### config.mk
export PLATFORM = ihp-sg13g2
export DESIGN_NAME = matrix_mac_sequencer_flat
export DESIGN_NICKNAME = d
export VERILOG_FILES = /design/src/rtl/matrix_mac_pkg.sv /design/src/rtl/matrix_mac_sequencer_if.sv /design/src/rtl/matrix_operand_bank.sv /design/src/rtl/matrix_mac_sequencer.sv /design/src/flat_wrapper.sv
export SDC_FILE = /design/constraint.sdc
export NUM_CORES = 1
export LEC_CHECK = 0
export BUFFER_PORTS_ARGS = -buffer_cell sg13g2_buf_4
export CAP_MARGIN = 15
export CORE_UTILIZATION = 45
export DETAILED_ROUTE_END_ITERATION = 16
export PLACE_DENSITY = 0.67
export SLEW_MARGIN = 5
export SYNTH_ARGS = -nofsm -noshare
export SYNTH_HDL_FRONTEND = slang
export SYNTH_HIERARCHICAL = 1
export SYNTH_SLANG_ARGS = --single-unit
### constraint.sdc
create_clock -name clock -period 1.4 [get_ports clock]
set_input_delay 0.07 -clock clock [delete_from_list [all_inputs] [get_ports clock]]
set_output_delay 0.07 -clock clock [all_outputs]
set_load 0.1 [all_outputs]
### src/rtl/matrix_mac_pkg.sv
// Shared types and helpers for the matrix MAC operand sequencer.
// Holds the FSM encoding, load-select codes and index-width helpers.
package matrix_mac_pkg;

  typedef enum logic [2:0] {
    IDLE,
    CLEAR,
    FEED,
    WAIT,
    EMIT,
    DONE
  } state_t;

  localparam logic SEL_A = 1'b0;
  localparam logic SEL_B = 1'b1;

  // Width of a counter that must hold 0..n-1, never narrower than one bit.
  function automatic int counter_width(input int n);
    return (n > 1) ? $clog2(n) : 1;
  endfunction

  // Width of a row-major element index for a dim x dim matrix.
  function automatic int addr_width(input int dim);
    return counter_width(dim * dim);
  endfunction

endpackage

### src/rtl/matrix_mac_sequencer_if.sv
// Bundle of the sequencer's load port, control, MAC drive and result stream.
// The slave view belongs to the sequencer, the master view to its environment.
interface matrix_mac_sequencer_if #(
  parameter int DATA_WIDTH = 8,
  parameter int DIM        = 4
);
  import matrix_mac_pkg::*;

  localparam int ADDR_W = addr_width(DIM);

  logic                  load_valid;
  logic                  load_ready;
  logic                  load_sel;
  logic [ADDR_W-1:0]     load_addr;
  logic [DATA_WIDTH-1:0] load_data;

  logic                  start;
  logic                  busy;
  logic                  done;

  logic                  mac_enable;
  logic                  mac_clear;
  logic [DATA_WIDTH-1:0] mac_operand_a;
  logic [DATA_WIDTH-1:0] mac_operand_b;
  logic [DATA_WIDTH-1:0] mac_result;

  logic                  res_valid;
  logic                  res_ready;
  logic [DATA_WIDTH-1:0] res_data;
  logic [ADDR_W-1:0]     res_index;

  modport slave (
    input  load_valid, load_sel, load_addr, load_data, start, mac_result, res_ready,
    output load_ready, busy, done, mac_enable, mac_clear, mac_operand_a, mac_operand_b,
           res_valid, res_data, res_index
  );

  modport master (
    output load_valid, load_sel, load_addr, load_data, start, mac_result, res_ready,
    input  load_ready, busy, done, mac_enable, mac_clear, mac_operand_a, mac_operand_b,
           res_valid, res_data, res_index
  );

endinterface

### src/rtl/matrix_operand_bank.sv
// Two DIM x DIM operand matrices with one shared write port and
// combinational reads of A[i][k] and B[k][j].
module matrix_operand_bank
  import matrix_mac_pkg::*;
#(
  parameter int DATA_WIDTH = 8,
  parameter int DIM        = 4,
  localparam int ADDR_W    = addr_width(DIM),
  localparam int CNT_W     = counter_width(DIM)
) (
  input  logic                  clock,
  input  logic                  write_en,
  input  logic                  write_sel,
  input  logic [ADDR_W-1:0]     write_addr,
  input  logic [DATA_WIDTH-1:0] write_data,
  input  logic [CNT_W-1:0]      row_i,
  input  logic [CNT_W-1:0]      col_j,
  input  logic [CNT_W-1:0]      step_k,
  output logic [DATA_WIDTH-1:0] operand_a,
  output logic [DATA_WIDTH-1:0] operand_b
);

  logic [DATA_WIDTH-1:0] mem_a [DIM*DIM];
  logic [DATA_WIDTH-1:0] mem_b [DIM*DIM];
  logic [ADDR_W-1:0]     addr_a;
  logic [ADDR_W-1:0]     addr_b;

  // NOTE: storage is deliberately left out of reset; its contents only
  // become meaningful once loaded, so only the write enable gates it.
  always_ff @(posedge clock) begin
    if (write_en && (int'(write_addr) < DIM * DIM)) begin
      if (write_sel == SEL_B) mem_b[write_addr] <= write_data;
      else                    mem_a[write_addr] <= write_data;
    end
  end

  assign addr_a    = ADDR_W'(int'(row_i) * DIM + int'(step_k));
  assign addr_b    = ADDR_W'(int'(step_k) * DIM + int'(col_j));
  assign operand_a = mem_a[addr_a];
  assign operand_b = mem_b[addr_b];

endmodule

### src/rtl/matrix_mac_sequencer.sv
// Operand-side controller for matrix_mac_unit: streams A rows against B columns
// into the MAC and emits the product matrix row-major on a valid/ready stream.
module matrix_mac_sequencer
  import matrix_mac_pkg::*;
#(
  parameter int DATA_WIDTH  = 8,
  parameter int DIM         = 4,
  parameter int MAC_LATENCY = 1
) (
  input logic                   clock,
  input logic                   reset,
  matrix_mac_sequencer_if.slave bus
);

  localparam int CNT_W  = counter_width(DIM);
  localparam int ADDR_W = addr_width(DIM);
  localparam int WAIT_W = counter_width(MAC_LATENCY);

  localparam logic [CNT_W-1:0]  LAST_IDX  = CNT_W'(DIM - 1);
  localparam logic [WAIT_W-1:0] LAST_WAIT = WAIT_W'(MAC_LATENCY - 1);

  state_t                state;
  state_t                state_next;
  logic [CNT_W-1:0]      row_i;
  logic [CNT_W-1:0]      col_j;
  logic [CNT_W-1:0]      step_k;
  logic [WAIT_W-1:0]     wait_cnt;
  logic [DATA_WIDTH-1:0] res_data_q;
  logic [ADDR_W-1:0]     res_index_q;
  logic [DATA_WIDTH-1:0] bank_a;
  logic [DATA_WIDTH-1:0] bank_b;
  logic                  load_accept;
  logic                  last_element;

  // Writes are only honoured in IDLE, so a multiply always sees a frozen bank.
  assign load_accept  = bus.load_valid && (state == IDLE);
  assign last_element = (row_i == LAST_IDX) && (col_j == LAST_IDX);

  matrix_operand_bank #(
    .DATA_WIDTH (DATA_WIDTH),
    .DIM        (DIM)
  ) u_bank (
    .clock      (clock),
    .write_en   (load_accept),
    .write_sel  (bus.load_sel),
    .write_addr (bus.load_addr),
    .write_data (bus.load_data),
    .row_i      (row_i),
    .col_j      (col_j),
    .step_k     (step_k),
    .operand_a  (bank_a),
    .operand_b  (bank_b)
  );

  // NOTE: sequential state uses non-blocking assignments so every register
  // samples pre-edge values regardless of process ordering.
  always_ff @(posedge clock or negedge reset) begin
    if (!reset) state <= IDLE;
    else        state <= state_next;
  end

  always_comb begin
    state_next = state;
    case (state)
      IDLE:    if (bus.start) state_next = CLEAR;
      CLEAR:   state_next = FEED;
      FEED:    if (step_k == LAST_IDX) state_next = WAIT;
      WAIT:    if (wait_cnt == LAST_WAIT) state_next = EMIT;
      EMIT:    if (bus.res_ready) state_next = last_element ? DONE : CLEAR;
      DONE:    state_next = IDLE;
      default: state_next = IDLE;
    endcase
  end

  always_ff @(posedge clock or negedge reset) begin
    if (!reset) begin
      row_i       <= '0;
      col_j       <= '0;
      step_k      <= '0;
      wait_cnt    <= '0;
      res_data_q  <= '0;
      res_index_q <= '0;
    end else begin
      case (state)
        IDLE: begin
          if (bus.start) begin
            row_i <= '0;
            col_j <= '0;
          end
        end
        CLEAR: begin
          step_k   <= '0;
          wait_cnt <= '0;
        end
        FEED: step_k <= step_k + CNT_W'(1);
        WAIT: begin
          if (wait_cnt == LAST_WAIT) begin
            res_data_q  <= bus.mac_result;
            res_index_q <= ADDR_W'(int'(row_i) * DIM + int'(col_j));
          end else begin
            wait_cnt <= wait_cnt + WAIT_W'(1);
          end
        end
        EMIT: begin
          if (bus.res_ready) begin
            if (col_j == LAST_IDX) begin
              col_j <= '0;
              row_i <= last_element ? '0 : row_i + CNT_W'(1);
            end else begin
              col_j <= col_j + CNT_W'(1);
            end
          end
        end
        default: ;
      endcase
    end
  end

  // NOTE: every output is defaulted first so no state leaves one unassigned
  // and no latch is inferred.
  always_comb begin
    bus.load_ready    = 1'b0;
    bus.mac_clear     = 1'b0;
    bus.mac_enable    = 1'b0;
    bus.mac_operand_a = '0;
    bus.mac_operand_b = '0;
    bus.res_valid     = 1'b0;
    bus.done          = 1'b0;
    case (state)
      IDLE:  bus.load_ready = 1'b1;
      CLEAR: bus.mac_clear  = 1'b1;
      FEED: begin
        bus.mac_enable    = 1'b1;
        bus.mac_operand_a = bank_a;
        bus.mac_operand_b = bank_b;
      end
      EMIT:    bus.res_valid = 1'b1;
      DONE:    bus.done      = 1'b1;
      default: ;
    endcase
  end

  assign bus.busy      = (state != IDLE);
  assign bus.res_data  = res_data_q;
  assign bus.res_index = res_index_q;

endmodule

### src/flat_wrapper.sv
// flat-port wrapper written by rule: the top's interface ports become plain ports
module matrix_mac_sequencer_flat import matrix_mac_pkg::*;
#(
  parameter int DATA_WIDTH  = 8,
  parameter int DIM         = 4,
  parameter int MAC_LATENCY = 1
)
  (clock, reset, bus_load_valid, bus_load_sel, bus_load_addr, bus_load_data, bus_start, bus_mac_result, bus_res_ready, bus_load_ready, bus_busy, bus_done, bus_mac_enable, bus_mac_clear, bus_mac_operand_a, bus_mac_operand_b, bus_res_valid, bus_res_data, bus_res_index);
  matrix_mac_sequencer_if #(.DATA_WIDTH(DATA_WIDTH), .DIM(DIM)) bus_i ();
  input logic clock;
  input logic reset;
  input wire logic [$bits(bus_i.load_valid)-1:0] bus_load_valid;
  input wire logic [$bits(bus_i.load_sel)-1:0] bus_load_sel;
  input wire logic [$bits(bus_i.load_addr)-1:0] bus_load_addr;
  input wire logic [$bits(bus_i.load_data)-1:0] bus_load_data;
  input wire logic [$bits(bus_i.start)-1:0] bus_start;
  input wire logic [$bits(bus_i.mac_result)-1:0] bus_mac_result;
  input wire logic [$bits(bus_i.res_ready)-1:0] bus_res_ready;
  output wire logic [$bits(bus_i.load_ready)-1:0] bus_load_ready;
  output wire logic [$bits(bus_i.busy)-1:0] bus_busy;
  output wire logic [$bits(bus_i.done)-1:0] bus_done;
  output wire logic [$bits(bus_i.mac_enable)-1:0] bus_mac_enable;
  output wire logic [$bits(bus_i.mac_clear)-1:0] bus_mac_clear;
  output wire logic [$bits(bus_i.mac_operand_a)-1:0] bus_mac_operand_a;
  output wire logic [$bits(bus_i.mac_operand_b)-1:0] bus_mac_operand_b;
  output wire logic [$bits(bus_i.res_valid)-1:0] bus_res_valid;
  output wire logic [$bits(bus_i.res_data)-1:0] bus_res_data;
  output wire logic [$bits(bus_i.res_index)-1:0] bus_res_index;
  assign bus_i.load_valid = bus_load_valid;
  assign bus_i.load_sel = bus_load_sel;
  assign bus_i.load_addr = bus_load_addr;
  assign bus_i.load_data = bus_load_data;
  assign bus_i.start = bus_start;
  assign bus_i.mac_result = bus_mac_result;
  assign bus_i.res_ready = bus_res_ready;
  assign bus_load_ready = bus_i.load_ready;
  assign bus_busy = bus_i.busy;
  assign bus_done = bus_i.done;
  assign bus_mac_enable = bus_i.mac_enable;
  assign bus_mac_clear = bus_i.mac_clear;
  assign bus_mac_operand_a = bus_i.mac_operand_a;
  assign bus_mac_operand_b = bus_i.mac_operand_b;
  assign bus_res_valid = bus_i.res_valid;
  assign bus_res_data = bus_i.res_data;
  assign bus_res_index = bus_i.res_index;
  matrix_mac_sequencer #(.DATA_WIDTH(DATA_WIDTH), .DIM(DIM), .MAC_LATENCY(MAC_LATENCY)) u_core (.clock(clock), .reset(reset), .bus(bus_i));
endmodule
==> run metrics, run 1 <==
Ports=60; CTS clk-pin slew, worst paths=0.03 ns; CTS Buf Count=44; ratio of cells with drive above 1 in the final layout=17.3%; Slew @ Worst Pin=around 0.35 ns; full die area=69,700 um^2; Critical Path AT=1.40 ns; endpoints failing setup=16; Area after DPL=~27,000 um^2; First-pass DRT Iterations=4; placed cell count=about 1,200; Detail Placement HPWL=29,400 um; Initial Utilization=45.6%; Antenna Diode Count=0; # nets final=1,327; Switching Share=22.1%; commonest non-fill, non-tap cell in the layout=dfrbpq_1; max-fanout violation count=0; Skew-Pair Late Insertion Delay=roughly 0.31 ns; period utilization=105%; Pwr Density=988 nW/um^2; Clock power frac=approximately a quarter; status=complete, but fails checks; post-route design area=a little under 30,000 um^2; Logic pwr share=between 20% and 30%; mean post-synth cell area=26.9 um^2; vias in the first global route=8,561; fin cells=roughly 1,300; worst vdd ir=12.8 mV; most frequent cells in the layout=dfrbpq_1 (273), mux2_1 (269), tiehi (256); Worst EP required=1.33 ns; hold_ws=0.0221 ns; Final Skew=0.00565 ns; CORE AREA=51,800 um^2; Hold WC Path Type=in2reg; ys flop type=dfrbpq_1; htree depth=3; global-route wire length before repair=62,700 um; Post-Syn Area=23,600 um^2; Static Leakage=1630 nW; GPL Wtd Cong=0.451; initial antenna violation count=0; largest net degree at the start of global routing=9; RSZ-0062 raised after global routing=true; Placement Rows=60; net load switching power=6.51 mW; CP max FO=7; Core Util, Final=57.6%; post-synthesis cell count=879; FF+latch count, synth=between 200 and 300; Overflow after GRT=0; all-layer global routing usage=approximately 7.8%; final worst slack=-0.0746 ns; clock sinks=277; die height=264 um; failing checks=negative setup slack; I/O Buffers=59; sequential share of the synthesized area=a little under three fifths; CTS tree=done; Sequential Power Share=50.4%; slew margin rel.=between 80 and 90%; Fmax=between 600 and 700 MHz; minimum clock period=1.47 ns; Area growth syn-to-layout=26.4%; Pint=23.0 mW; Final Hold Vio Count=0; DRT Wirelength=approximately 41,000 um; total number of vias=between 7,000 and 8,000; Final Max Slew Viols=0; setup TNS=-0.761 ns; # Taps=0; Remaining DRCs=0; Post-DRT Antenna Nets=0; synth unique cells=29; Setup Crit Path Kind=reg2out; max_cap viols=0; Synth Warn #=5; Die Width=264 um; Vias/cell=5.84; Crit. End Element=primary output; Iter 0 DRT Violations=237; startpoint types=register; Clock Tree Buf Depth=3; WL/cell=31.7 um; root buf cell=buf_8
## area by class of cell
class,count,area (um^2)
clock buffers,50,2050
fillers,2492,22000
inverters,7,38.1
multi-input cells,495,9040
flip-flops and latches,277,13600
tie cells,256,1860
repair buffers,220,3290
## synthesized netlist by cell type (5+ instances only)
master    number  area (um^2)
buf_8          9          212
buf_1         44          319
nand2_1       23          167
inv_1          7         38.1
nand4_1        7         76.2
mux4_1        64         2440
a22oi_1       34          369
mux2_1       269         4880
nor2b_1        8         72.6
nor2_1         7         50.8
o21ai_1        7         63.5
buf_4         17          247
nand2b_1       8         72.6
buf_2         29          263
and2_1        23          209
nand3_1        5         45.4
dfrbpq_1     277        13600
nor3_1         9         81.6
nor3_2         9          147
## power by group through the flow
stage / Clock [mW] / Combinational, mW / Sequential (mW)
2_1_floorplan: 0 / 4.96 / 15.1
3_3_place_gp: 0 / 6.91 / 14.9
3_5_place_dp: 0 / 6.98 / 14.9
4_1_cts: 7.06 / 7.53 / 14.9
5_1_grt: 7.36 / 8.10 / 15.0
6_report: 7.01 / 7.63 / 14.9
## registers in the layout, summed over array words and instances, names as in the netlist
signal and cells:
u_core/step_k 2, u_core/row_i 2, u_core/col_j 2, u_core/u_bank/mem_a 128
u_core/state 3, u_core/u_bank/mem_b 128, u_core/bus.res_data 8, u_core/bus.res_index 4
## logic make-up after synthesis
kind of cell	Yosys count	synth area share (%)
flops	277	57.5
buf+inv	106	4.57
simple gates	116	4.83
other cells	1	0.0307
mux	333	31.0
compound gates	46	2.07
## through the flow
stage,total power [mW],setup WS [ns]
finish,29.5,-0.0746
detailed placement,21.9,-0.0143
global route,30.5,-0.197
floorplan,20.1,-0.401
global placement,21.8,0.0402
CTS,29.5,-0.130
## routing by layer
| layer | wire length [um] | track usage (%) |
|---|---|---|
| Metal2 | 21800 | 18.2 |
| Metal4 | 178 | 0 |
| Metal5 | 0 | 0 |
| Metal3 | 19300 | 13.5 |
## path summary, 6_finish.rpt
check	start	endpoint	slack [ns]	depth (start not counted)
max	u_core/step_k[0]	bus_mac_operand_b[5]	-0.07	8
min reg2reg	u_core/bus.res_index[1]	u_core/bus.res_index[1]	0.29	2
max in group asynchronous	reset	u_core/state[1]	0.76	3
min	bus_load_data[1]	u_core/u_bank/mem_a[5][1]	0.02	2
max reg2reg	u_core/state[2]	u_core/u_bank/mem_a[3][0]	0.08	6
min in group asynchronous	reset	u_core/bus.res_data[6]	0.35	2
## what timing repair did
action	4_1_cts	5_1_grt
endpoints found under the setup margin	74	60
setup buffers	10	7
hold buffers	12	3
gates resized for setup	57	15
pin swaps	25	17
hold endpoints to repair	22	4
## worst max-delay path: stages (launching register included)
cell and delay (ns):
dfrbpq_2 0.22, buf_8 0.10, buf_16 0.09, buf_16 0.08, mux4_1 0.22, a22oi_1 0.12
nand2_1 0.08, and2_1 0.10, buf_8 0.11
(Power assumes the default switching activity.)
==> run 2, diff against run 1 <==
--- a/config.mk
+++ b/config.mk
@@ -5,6 +5,7 @@
 export SDC_FILE = /design/constraint.sdc
 export NUM_CORES = 1
 export LEC_CHECK = 0
+export ABC_AREA = 1
 export BUFFER_PORTS_ARGS = -buffer_cell sg13g2_buf_4
 export CAP_MARGIN = 15
 export CORE_UTILIZATION = 45
==> constraint.sdc (replaced) <==
create_clock -name clock -period 1.4 [get_ports clock]
set_input_delay 0 -clock clock [delete_from_list [all_inputs] [get_ports clock]]
set_output_delay 0 -clock clock [all_outputs]
set_load 0.1 [all_outputs]
==> run metrics, run 2 <==
status=complete, but fails checks (unchanged); failing checks=negative setup slack (unchanged); First-pass DRT Iterations=5 (was 4); GR peak layer=Metal2 (unchanged); most frequent cells in the layout=nand2_1 (413), dfrbpq_1 (272), o21ai_1 (264) (was dfrbpq_1 (273), mux2_1 (269), tiehi (256)); CORE AREA=55,800 um^2 (was 51,800 um^2); commonest non-fill, non-tap cell in the layout=nand2_1 (was dfrbpq_1); Pwr Density=939 nW/um^2 (was 988 nW/um^2); largest net degree at the start of global routing=9 (unchanged); full die area=74,800 um^2 (was 69,700 um^2); # Taps=0 (unchanged); Switching Share=27.0% (was 22.1%); Crit. End Element=primary output (unchanged); Metal3 usage=15.4% (was 13.5%); Sequential Power Share=47.5% (was 50.4%); Skew-Pair Late Insertion Delay=0.31 ns (about the same); top cell type's share of synthesized area=53.0% (was 57.5%); max-fanout violation count=0 (unchanged); Overflow after GRT=0 (unchanged); Post-synth top cells=nand2_1 (427), dfrbpq_1 (277), o21ai_1 (264), nand3_1 (171), nand2b_1 (104) (was dfrbpq_1 (277), mux2_1 (269), mux4_1 (64), buf_1 (44), a22oi_1 (34)); setup TNS=-0.951 ns (was -0.761 ns); Static Leakage=1680 nW (was 1630 nW); CTS clk-pin slew, worst paths=0.03 ns (about the same); Simple-Gate Fraction of Synth Area=27.9% (was 4.83%); Hold Crit Depth=3 (was 2); worst vdd ir=34.8 mV (was 12.8 mV); Logic pwr share=29.2% (was 25.9%); Final Hold Vio Count=0 (unchanged); Fill cells=3,017 (was 2,492); mux cell area share after synthesis=0.567% (was 31.0%); Tot Pwr=30.2 mW (was 29.5 mW); initial antenna violation count=0 (unchanged); GRT Metal4 Usage=0.132% (was 0%); net load switching power=8.15 mW (was 6.51 mW); Placement Rows=62 (was 60); Post-DRT Antenna Nets=0 (unchanged); mean post-synth cell area=15.4 um^2 (was 26.9 um^2); Metal2 Use GR=21.3% (was 18.2%); most frequent cell after synthesis=nand2_1 (was dfrbpq_1); GPL Wtd Cong=0.462 (was 0.451); total number of vias=12,000 (was 7,625); Final Skew=0.00541 ns (was 0.00565 ns); Fmax=660 MHz (was 678 MHz); slew margin rel.=87.7% (was 86.2%); global-route wire length before repair=80,400 um (was 62,700 um); period utilization=108% (was 105%); Iter 0 DRT Violations=664 (was 237); Clock Tree Buf Depth=3 (unchanged); Metal3 wire len=24,200 um (was 19,300 um); RSZ-0062 raised after global routing=true (unchanged); startpoint types=register (unchanged); max_cap viols=0 (unchanged); clock sinks=277 (unchanged); vias in the first global route=12,200 (was 8,561); ys flop type=dfrbpq_1 (unchanged); ratio of cells with drive above 1 in the final layout=16.1% (was 17.3%); Detail Placement HPWL=39,700 um (was 29,400 um); DRT Wirelength=52,300 um (was 41,300 um); Slew @ Worst Pin=0.309 ns (was 0.346 ns); CTS tree=done (unchanged); root buf cell=buf_8 (unchanged); WL/cell=24.3 um (was 31.7 um); CP max FO=7 (unchanged); synth unique cells=29 (unchanged); endpoints failing setup=16 (unchanged); Vias/cell=5.56 (was 5.84); DR WL Metal4=1460 um (was 178 um); ranking of synthesized cells by area=dfrbpq_1 (53%), nand2_1 (12%), o21ai_1 (9.4%), nand3_1 (6.1%), nand2b_1 (3.7%) (was dfrbpq_1 (57%), mux2_1 (21%), mux4_1 (10%), a22oi_1 (1.6%), buf_1 (1.4%)); Die Width=274 um (was 264 um); Remaining DRCs=0 (unchanged); Metal2 wire length=26,600 um (was 21,800 um); Pint=22.0 mW (was 23.0 mW); XOR/XNOR Fraction of Synth Area=0.0567% (was 0%); Post-Syn Area=25,600 um^2 (was 23,600 um^2); Area growth syn-to-layout=25.5% (was 26.4%); Antenna Diode Count=0 (unchanged); die height=274 um (was 264 um); post-synthesis cell count=1,663 (was 879); Compound-Gate Fraction of Synth Area=10.5% (was 2.07%); Initial Utilization=45.9% (was 45.6%); Register-to-Register Path Depth=11 (was 6); largest family of logic cells by synthesized area=simple AND/OR/NAND/NOR gates (was multiplexers); Setup Crit Path Kind=reg2out (unchanged); CTS Buf Count=44 (unchanged); Synth Warn #=5 (unchanged); # nets final=2,177 (was 1,327); FF+latch count, synth=277 (unchanged); Ports=60 (unchanged); Hold WC Path Type=in2reg (unchanged); minimum clock period=1.52 ns (was 1.47 ns); Final Max Slew Viols=0 (unchanged); final worst slack=-0.116 ns (was -0.0746 ns); sequential share of the synthesized area=53.0% (was 57.5%); Clock power frac=23.3% (was 23.8%); all-layer global routing usage=9.06% (was 7.82%); I/O Buffers=59 (unchanged); Synth area leader=dfrbpq_1 (unchanged); Critical Path AT=1.52 ns (was 1.40 ns); Worst EP required=1.40 ns (was 1.33 ns); htree depth=3 (unchanged)
==> run 2: cell count changes after synthesis, sizes merged, moves of 95 or more <==
cell    previous run  this run
nand3              5       171
mux2             269         8
inv                7       108
nand2             26       476
nand2b            11       106
o21ai              7       264
==> run 2: kinds of logic after synthesis <==
kind of cell           count (synthesis)
AO/OA/AOI/OAI                        296
XOR/XNOR                               1
buffers and inverters                226
flip-flops                           277
multiplexers                           8
other                                  1
AND/OR/NAND/NOR                      854
==> run 2: power groups by stage <==
stage	logic, mW	clock network [mW]	registers [mW]
2_1_floorplan	5.24	0	14.7
5_1_grt	9.63	7.36	14.5
3_5_place_dp	7.91	0	14.4
6_report	8.81	7.03	14.3
3_3_place_gp	7.78	0	14.3
4_1_cts	8.55	7.07	14.3
==> run 2: per-layer routing <==
metal	up-vias	share of wire, %
Metal1	6323	-
Metal2	5432	51
Metal3	233	46
Metal4	3	2.8
Metal5	-	0.071
==> run 2: final cells by class <==
class,instances,area [um^2],area share (%)
Timing Repair Buffer,305,3890,12.1
Multi-Input combinational cell,1159,10100,31.5
Tie cell,256,1860,5.78
Inverter,108,635,1.98
Clock buffer,50,2050,6.38
Sequential cell,277,13600,42.2
==> run 2: worst paths after layout <==
path                                              endpoint                       start  slack [ns]
worst max-delay path                  bus_mac_operand_a[2]            u_core/step_k[0]       -0.12
worst min-delay path             u_core/u_bank/mem_a[2][5]            bus_load_data[5]        0.03
worst max register to register  u_core/u_bank/mem_a[11][4]             u_core/state[0]        0.06
worst min register to register  u_core/u_bank/mem_a[15][3]  u_core/u_bank/mem_a[15][3]        0.28
max in group asynchronous                 u_core/step_k[0]                       reset        0.81
min in group asynchronous                  u_core/col_j[0]                       reset        0.28
==> run 2: through the flow <==
stage / cell area [um^2] / setup WS [ns] / cells / utilization [%] / hold slack [ns]
global route: 32100 / -0.228 / 2155 / 57.6 / 0.0186
CTS: 31700 / -0.133 / 2141 / 56.9 / 0.00267
detailed placement: 28900 / -0.0139 / 2077 / 51.8 / 0.200
finish: 32100 / -0.116 / 2155 / 57.6 / 0.0277
floorplan: 27600 / -0.327 / 1918 / - / 0.0970
global placement: 28900 / 0.0309 / 2077 / 51.8 / 0.201
==> run 2: timing repair <==
| action | CTS | global route |
|---|---|---|
| setup buffers | 2 | 15 |
| pin swaps | 27 | 24 |
| gates resized for setup | 89 | 57 |
| endpoints found under the hold margin | 19 | 0 |
| hold buffers | 12 | 0 |
| setup endpoints to repair | 26 | 157 |
==> run 2: critical path, cell delays in order, from the launching register on <==
cell and delay (ns):
dfrbpq_2 0.23, buf_8 0.11, buf_16 0.08, buf_16 0.07, buf_8 0.07, nand2b_1 0.04
nand3b_1 0.11, nand3_1 0.06, nand3_1 0.12, nand2_1 0.07, nor2b_2 0.13, buf_8 0.12
==> run 3, diff against run 2 <==
--- a/config.mk
+++ b/config.mk
@@ -5,12 +5,12 @@
 export SDC_FILE = /design/constraint.sdc
 export NUM_CORES = 1
 export LEC_CHECK = 0
-export ABC_AREA = 1
 export BUFFER_PORTS_ARGS = -buffer_cell sg13g2_buf_4
 export CAP_MARGIN = 15
+export CORE_MARGIN = 20
 export CORE_UTILIZATION = 45
 export DETAILED_ROUTE_END_ITERATION = 16
-export PLACE_DENSITY = 0.67
+export PLACE_DENSITY = 0.65
 export SLEW_MARGIN = 5
 export SYNTH_ARGS = -nofsm -noshare
 export SYNTH_HDL_FRONTEND = slang
==> constraint.sdc (replaced) <==
create_clock -name clock -period 1.5 [get_ports clock]
set_input_delay 0 -clock clock [delete_from_list [all_inputs] [get_ports clock]]
set_output_delay 0 -clock clock [all_outputs]
set_load 0.1 [all_outputs]
==> run metrics, run 3 (synthesis results as in run 1) <==
status=completed (was complete, but fails checks); all-layer global routing usage=7.60% (was 9.06%); slew margin rel.=87.3% (was 87.7%); DRT Wirelength=41,800 um (was 52,300 um); FF-to-FF End=u_core/u_bank/mem_a[10][7] (was u_core/u_bank/mem_a[11][4]); Overflow after GRT=0 (unchanged); CP max FO=7 (unchanged); most frequent cells in the layout=dfrbpq_1 (274), mux2_1 (269), tiehi (256) (was nand2_1 (413), dfrbpq_1 (272), o21ai_1 (264)); hold path endpoint=u_core/row_i[1] (was u_core/u_bank/mem_a[2][5]); Final Skew=0.00941 ns (was 0.00541 ns); CORE AREA=51,000 um^2 (was 55,800 um^2); full die area=72,400 um^2 (was 74,800 um^2); I/O Buffers=59 (unchanged); GPL Wtd Cong=0.496 (was 0.462); Hold Crit Depth=4 (was 3); Hold WC Path Type=in2reg (unchanged); WL/cell=32.1 um (was 24.3 um); vias in the first global route=8,645 (was 12,200); Placement Rows=59 (was 62); commonest non-fill, non-tap cell in the layout=dfrbpq_1 (was nand2_1); CTS tree=done (unchanged); Final Max Slew Viols=0 (unchanged); Antenna Diode Count=0 (unchanged); root buf cell=buf_8 (unchanged); total number of vias=7,632 (was 12,000); First-pass DRT Iterations=4 (was 5); hold_ws=0.118 ns (was 0.0277 ns); setup TNS=0 ns (was -0.951 ns); Die Width=269 um (was 274 um); minimum clock period=1.44 ns; worst vdd ir=16.4 mV (was 34.8 mV); Vias/cell=5.87 (was 5.56); Slew @ Worst Pin=0.317 ns (was 0.309 ns); pre-CTS setup slack=0.0662 ns (was -0.0139 ns); Ports=60 (unchanged); Detail Placement HPWL=29,600 um (was 39,700 um); ratio of cells with drive above 1 in the final layout=16.8% (was 16.1%); post-route design area=29,400 um^2 (was 32,100 um^2); max_cap viols=0 (unchanged); Pwr Density=934 nW/um^2 (was 939 nW/um^2); Hold Crit Start=bus_start (was bus_load_data[5]); CTS clk-pin slew, worst paths=0.03 ns (about the same); Area growth syn-to-layout=24.5% (was 25.5%); final worst slack=0.0573 ns (was -0.116 ns); Skew-Pair Late Insertion Delay=0.31 ns (about the same); Iter 0 DRT Violations=261 (was 664); die height=269 um (was 274 um); Crit. End Element=primary output (unchanged); RSZ-0062 raised after global routing=true (unchanged); CP most frequent cell=buf_8 (unchanged); global-route wire length before repair=63,700 um (was 80,400 um); Tot Pwr=27.5 mW (was 30.2 mW); Remaining DRCs=0 (unchanged); Initial Utilization=46.3% (was 45.9%); Critical Path AT=1.44 ns (was 1.52 ns); Register-to-Register Path Depth=7 (was 11); crit-path cells=buf_8 -> buf_16 -> mux4_1 -> a22oi_1 -> nand2_2 -> and2_1 -> buf_8 (was buf_8 -> buf_16 -> buf_16 -> buf_8 -> nand2b_1 -> nand3b_1 -> nand3_1 -> nand3_1 -> nand2_1 -> nor2b_2 -> buf_8); endpoints failing setup=0 (was 16); Setup Crit Path Kind=reg2out (unchanged); Fmax=between 600 and 700 MHz; CTS Buf Count=44 (unchanged); Fill cells=2,494 (was 3,017); Core Util, Final=57.7% (was 57.6%); startpoint types=register (unchanged); fin cells=1,300 (was 2,155); initial antenna violation count=0 (unchanged); period utilization=around 96%; Critical Path Slowest Stage Cell=mux4_1 (was dfrbpq_2); Final Hold Vio Count=0 (unchanged); FF-to-FF setup slack=0.14 ns (was 0.06 ns); Clock Tree Buf Depth=3 (unchanged); Crit Reg-Reg Startpoint=u_core/state[2] (was u_core/state[0]); Post-DRT Antenna Nets=0 (unchanged); Area after DPL=26,400 um^2 (was 28,900 um^2); # nets final=1,322 (was 2,177); htree depth=3 (unchanged); # Taps=0 (unchanged); Static Leakage=1570 nW (was 1680 nW); Worst EP required=1.50 ns (was 1.40 ns); CP peak stage delay=0.24 ns (was 0.23 ns); clock sinks=277 (unchanged); largest net degree at the start of global routing=9 (unchanged); placed cell count=1,218 (was 2,077); max-fanout violation count=0 (unchanged)
## run 3: layout make-up
| class | count | area, um^2 | share of cell area, % |
|---|---|---|---|
| multi-input combinational | 495 | 9040 | 30.8 |
| sequential | 277 | 13600 | 46.2 |
| tie | 256 | 1860 | 6.32 |
| timing repair buffer | 215 | 2830 | 9.63 |
| inverter | 7 | 38.1 | 0.130 |
| clock buffer | 50 | 2050 | 6.97 |
## run 3: worst max-delay path by stage
stage                startpoint                    endpoint  slack (ns)  cells past startpoint
2_1_floorplan   u_core/state[2]  u_core/u_bank/mem_a[12][7]       -0.30                      9
3_3_place_gp    u_core/state[2]   u_core/u_bank/mem_a[6][6]        0.10                      7
3_5_place_dp    u_core/state[2]   u_core/u_bank/mem_a[6][6]        0.07                      7
4_1_cts        u_core/step_k[0]        bus_mac_operand_a[0]      0.0006                      8
5_1_grt        u_core/step_k[0]        bus_mac_operand_a[0]       -0.06                      8
6_report       u_core/step_k[0]        bus_mac_operand_a[4]        0.06                      7
## run 3: power by group
group	switching, mW	total, mW	internal [mW]
Combinational	3.13	7.05	3.92
Clock	2.22	6.56	4.35
Sequential	0.753	13.8	13.1
## run 3: per-layer routing
layer	wire length, um	track usage [%]	part of all wire, %
Metal2	21300	17.4	51
Metal3	20300	13.3	48
Metal5	0	0	0
Metal4	183	0.0356	0.44
## run 3: repair_timing
action,4_1_cts,5_1_grt
setup buffers,8,7
hold endpoints to repair,49,0
pin swaps,7,15
hold buffers,18,0
setup endpoints to repair,16,135
resized for setup,41,27
## run 3: worst max-delay path: cells and delay by family (launching register included)
family | cells | cell delay [ns]
compound gates | 1 | 0.18
flops | 1 | 0.21
simple gates | 2 | 0.22
mux | 1 | 0.24
buf+inv | 3 | 0.29
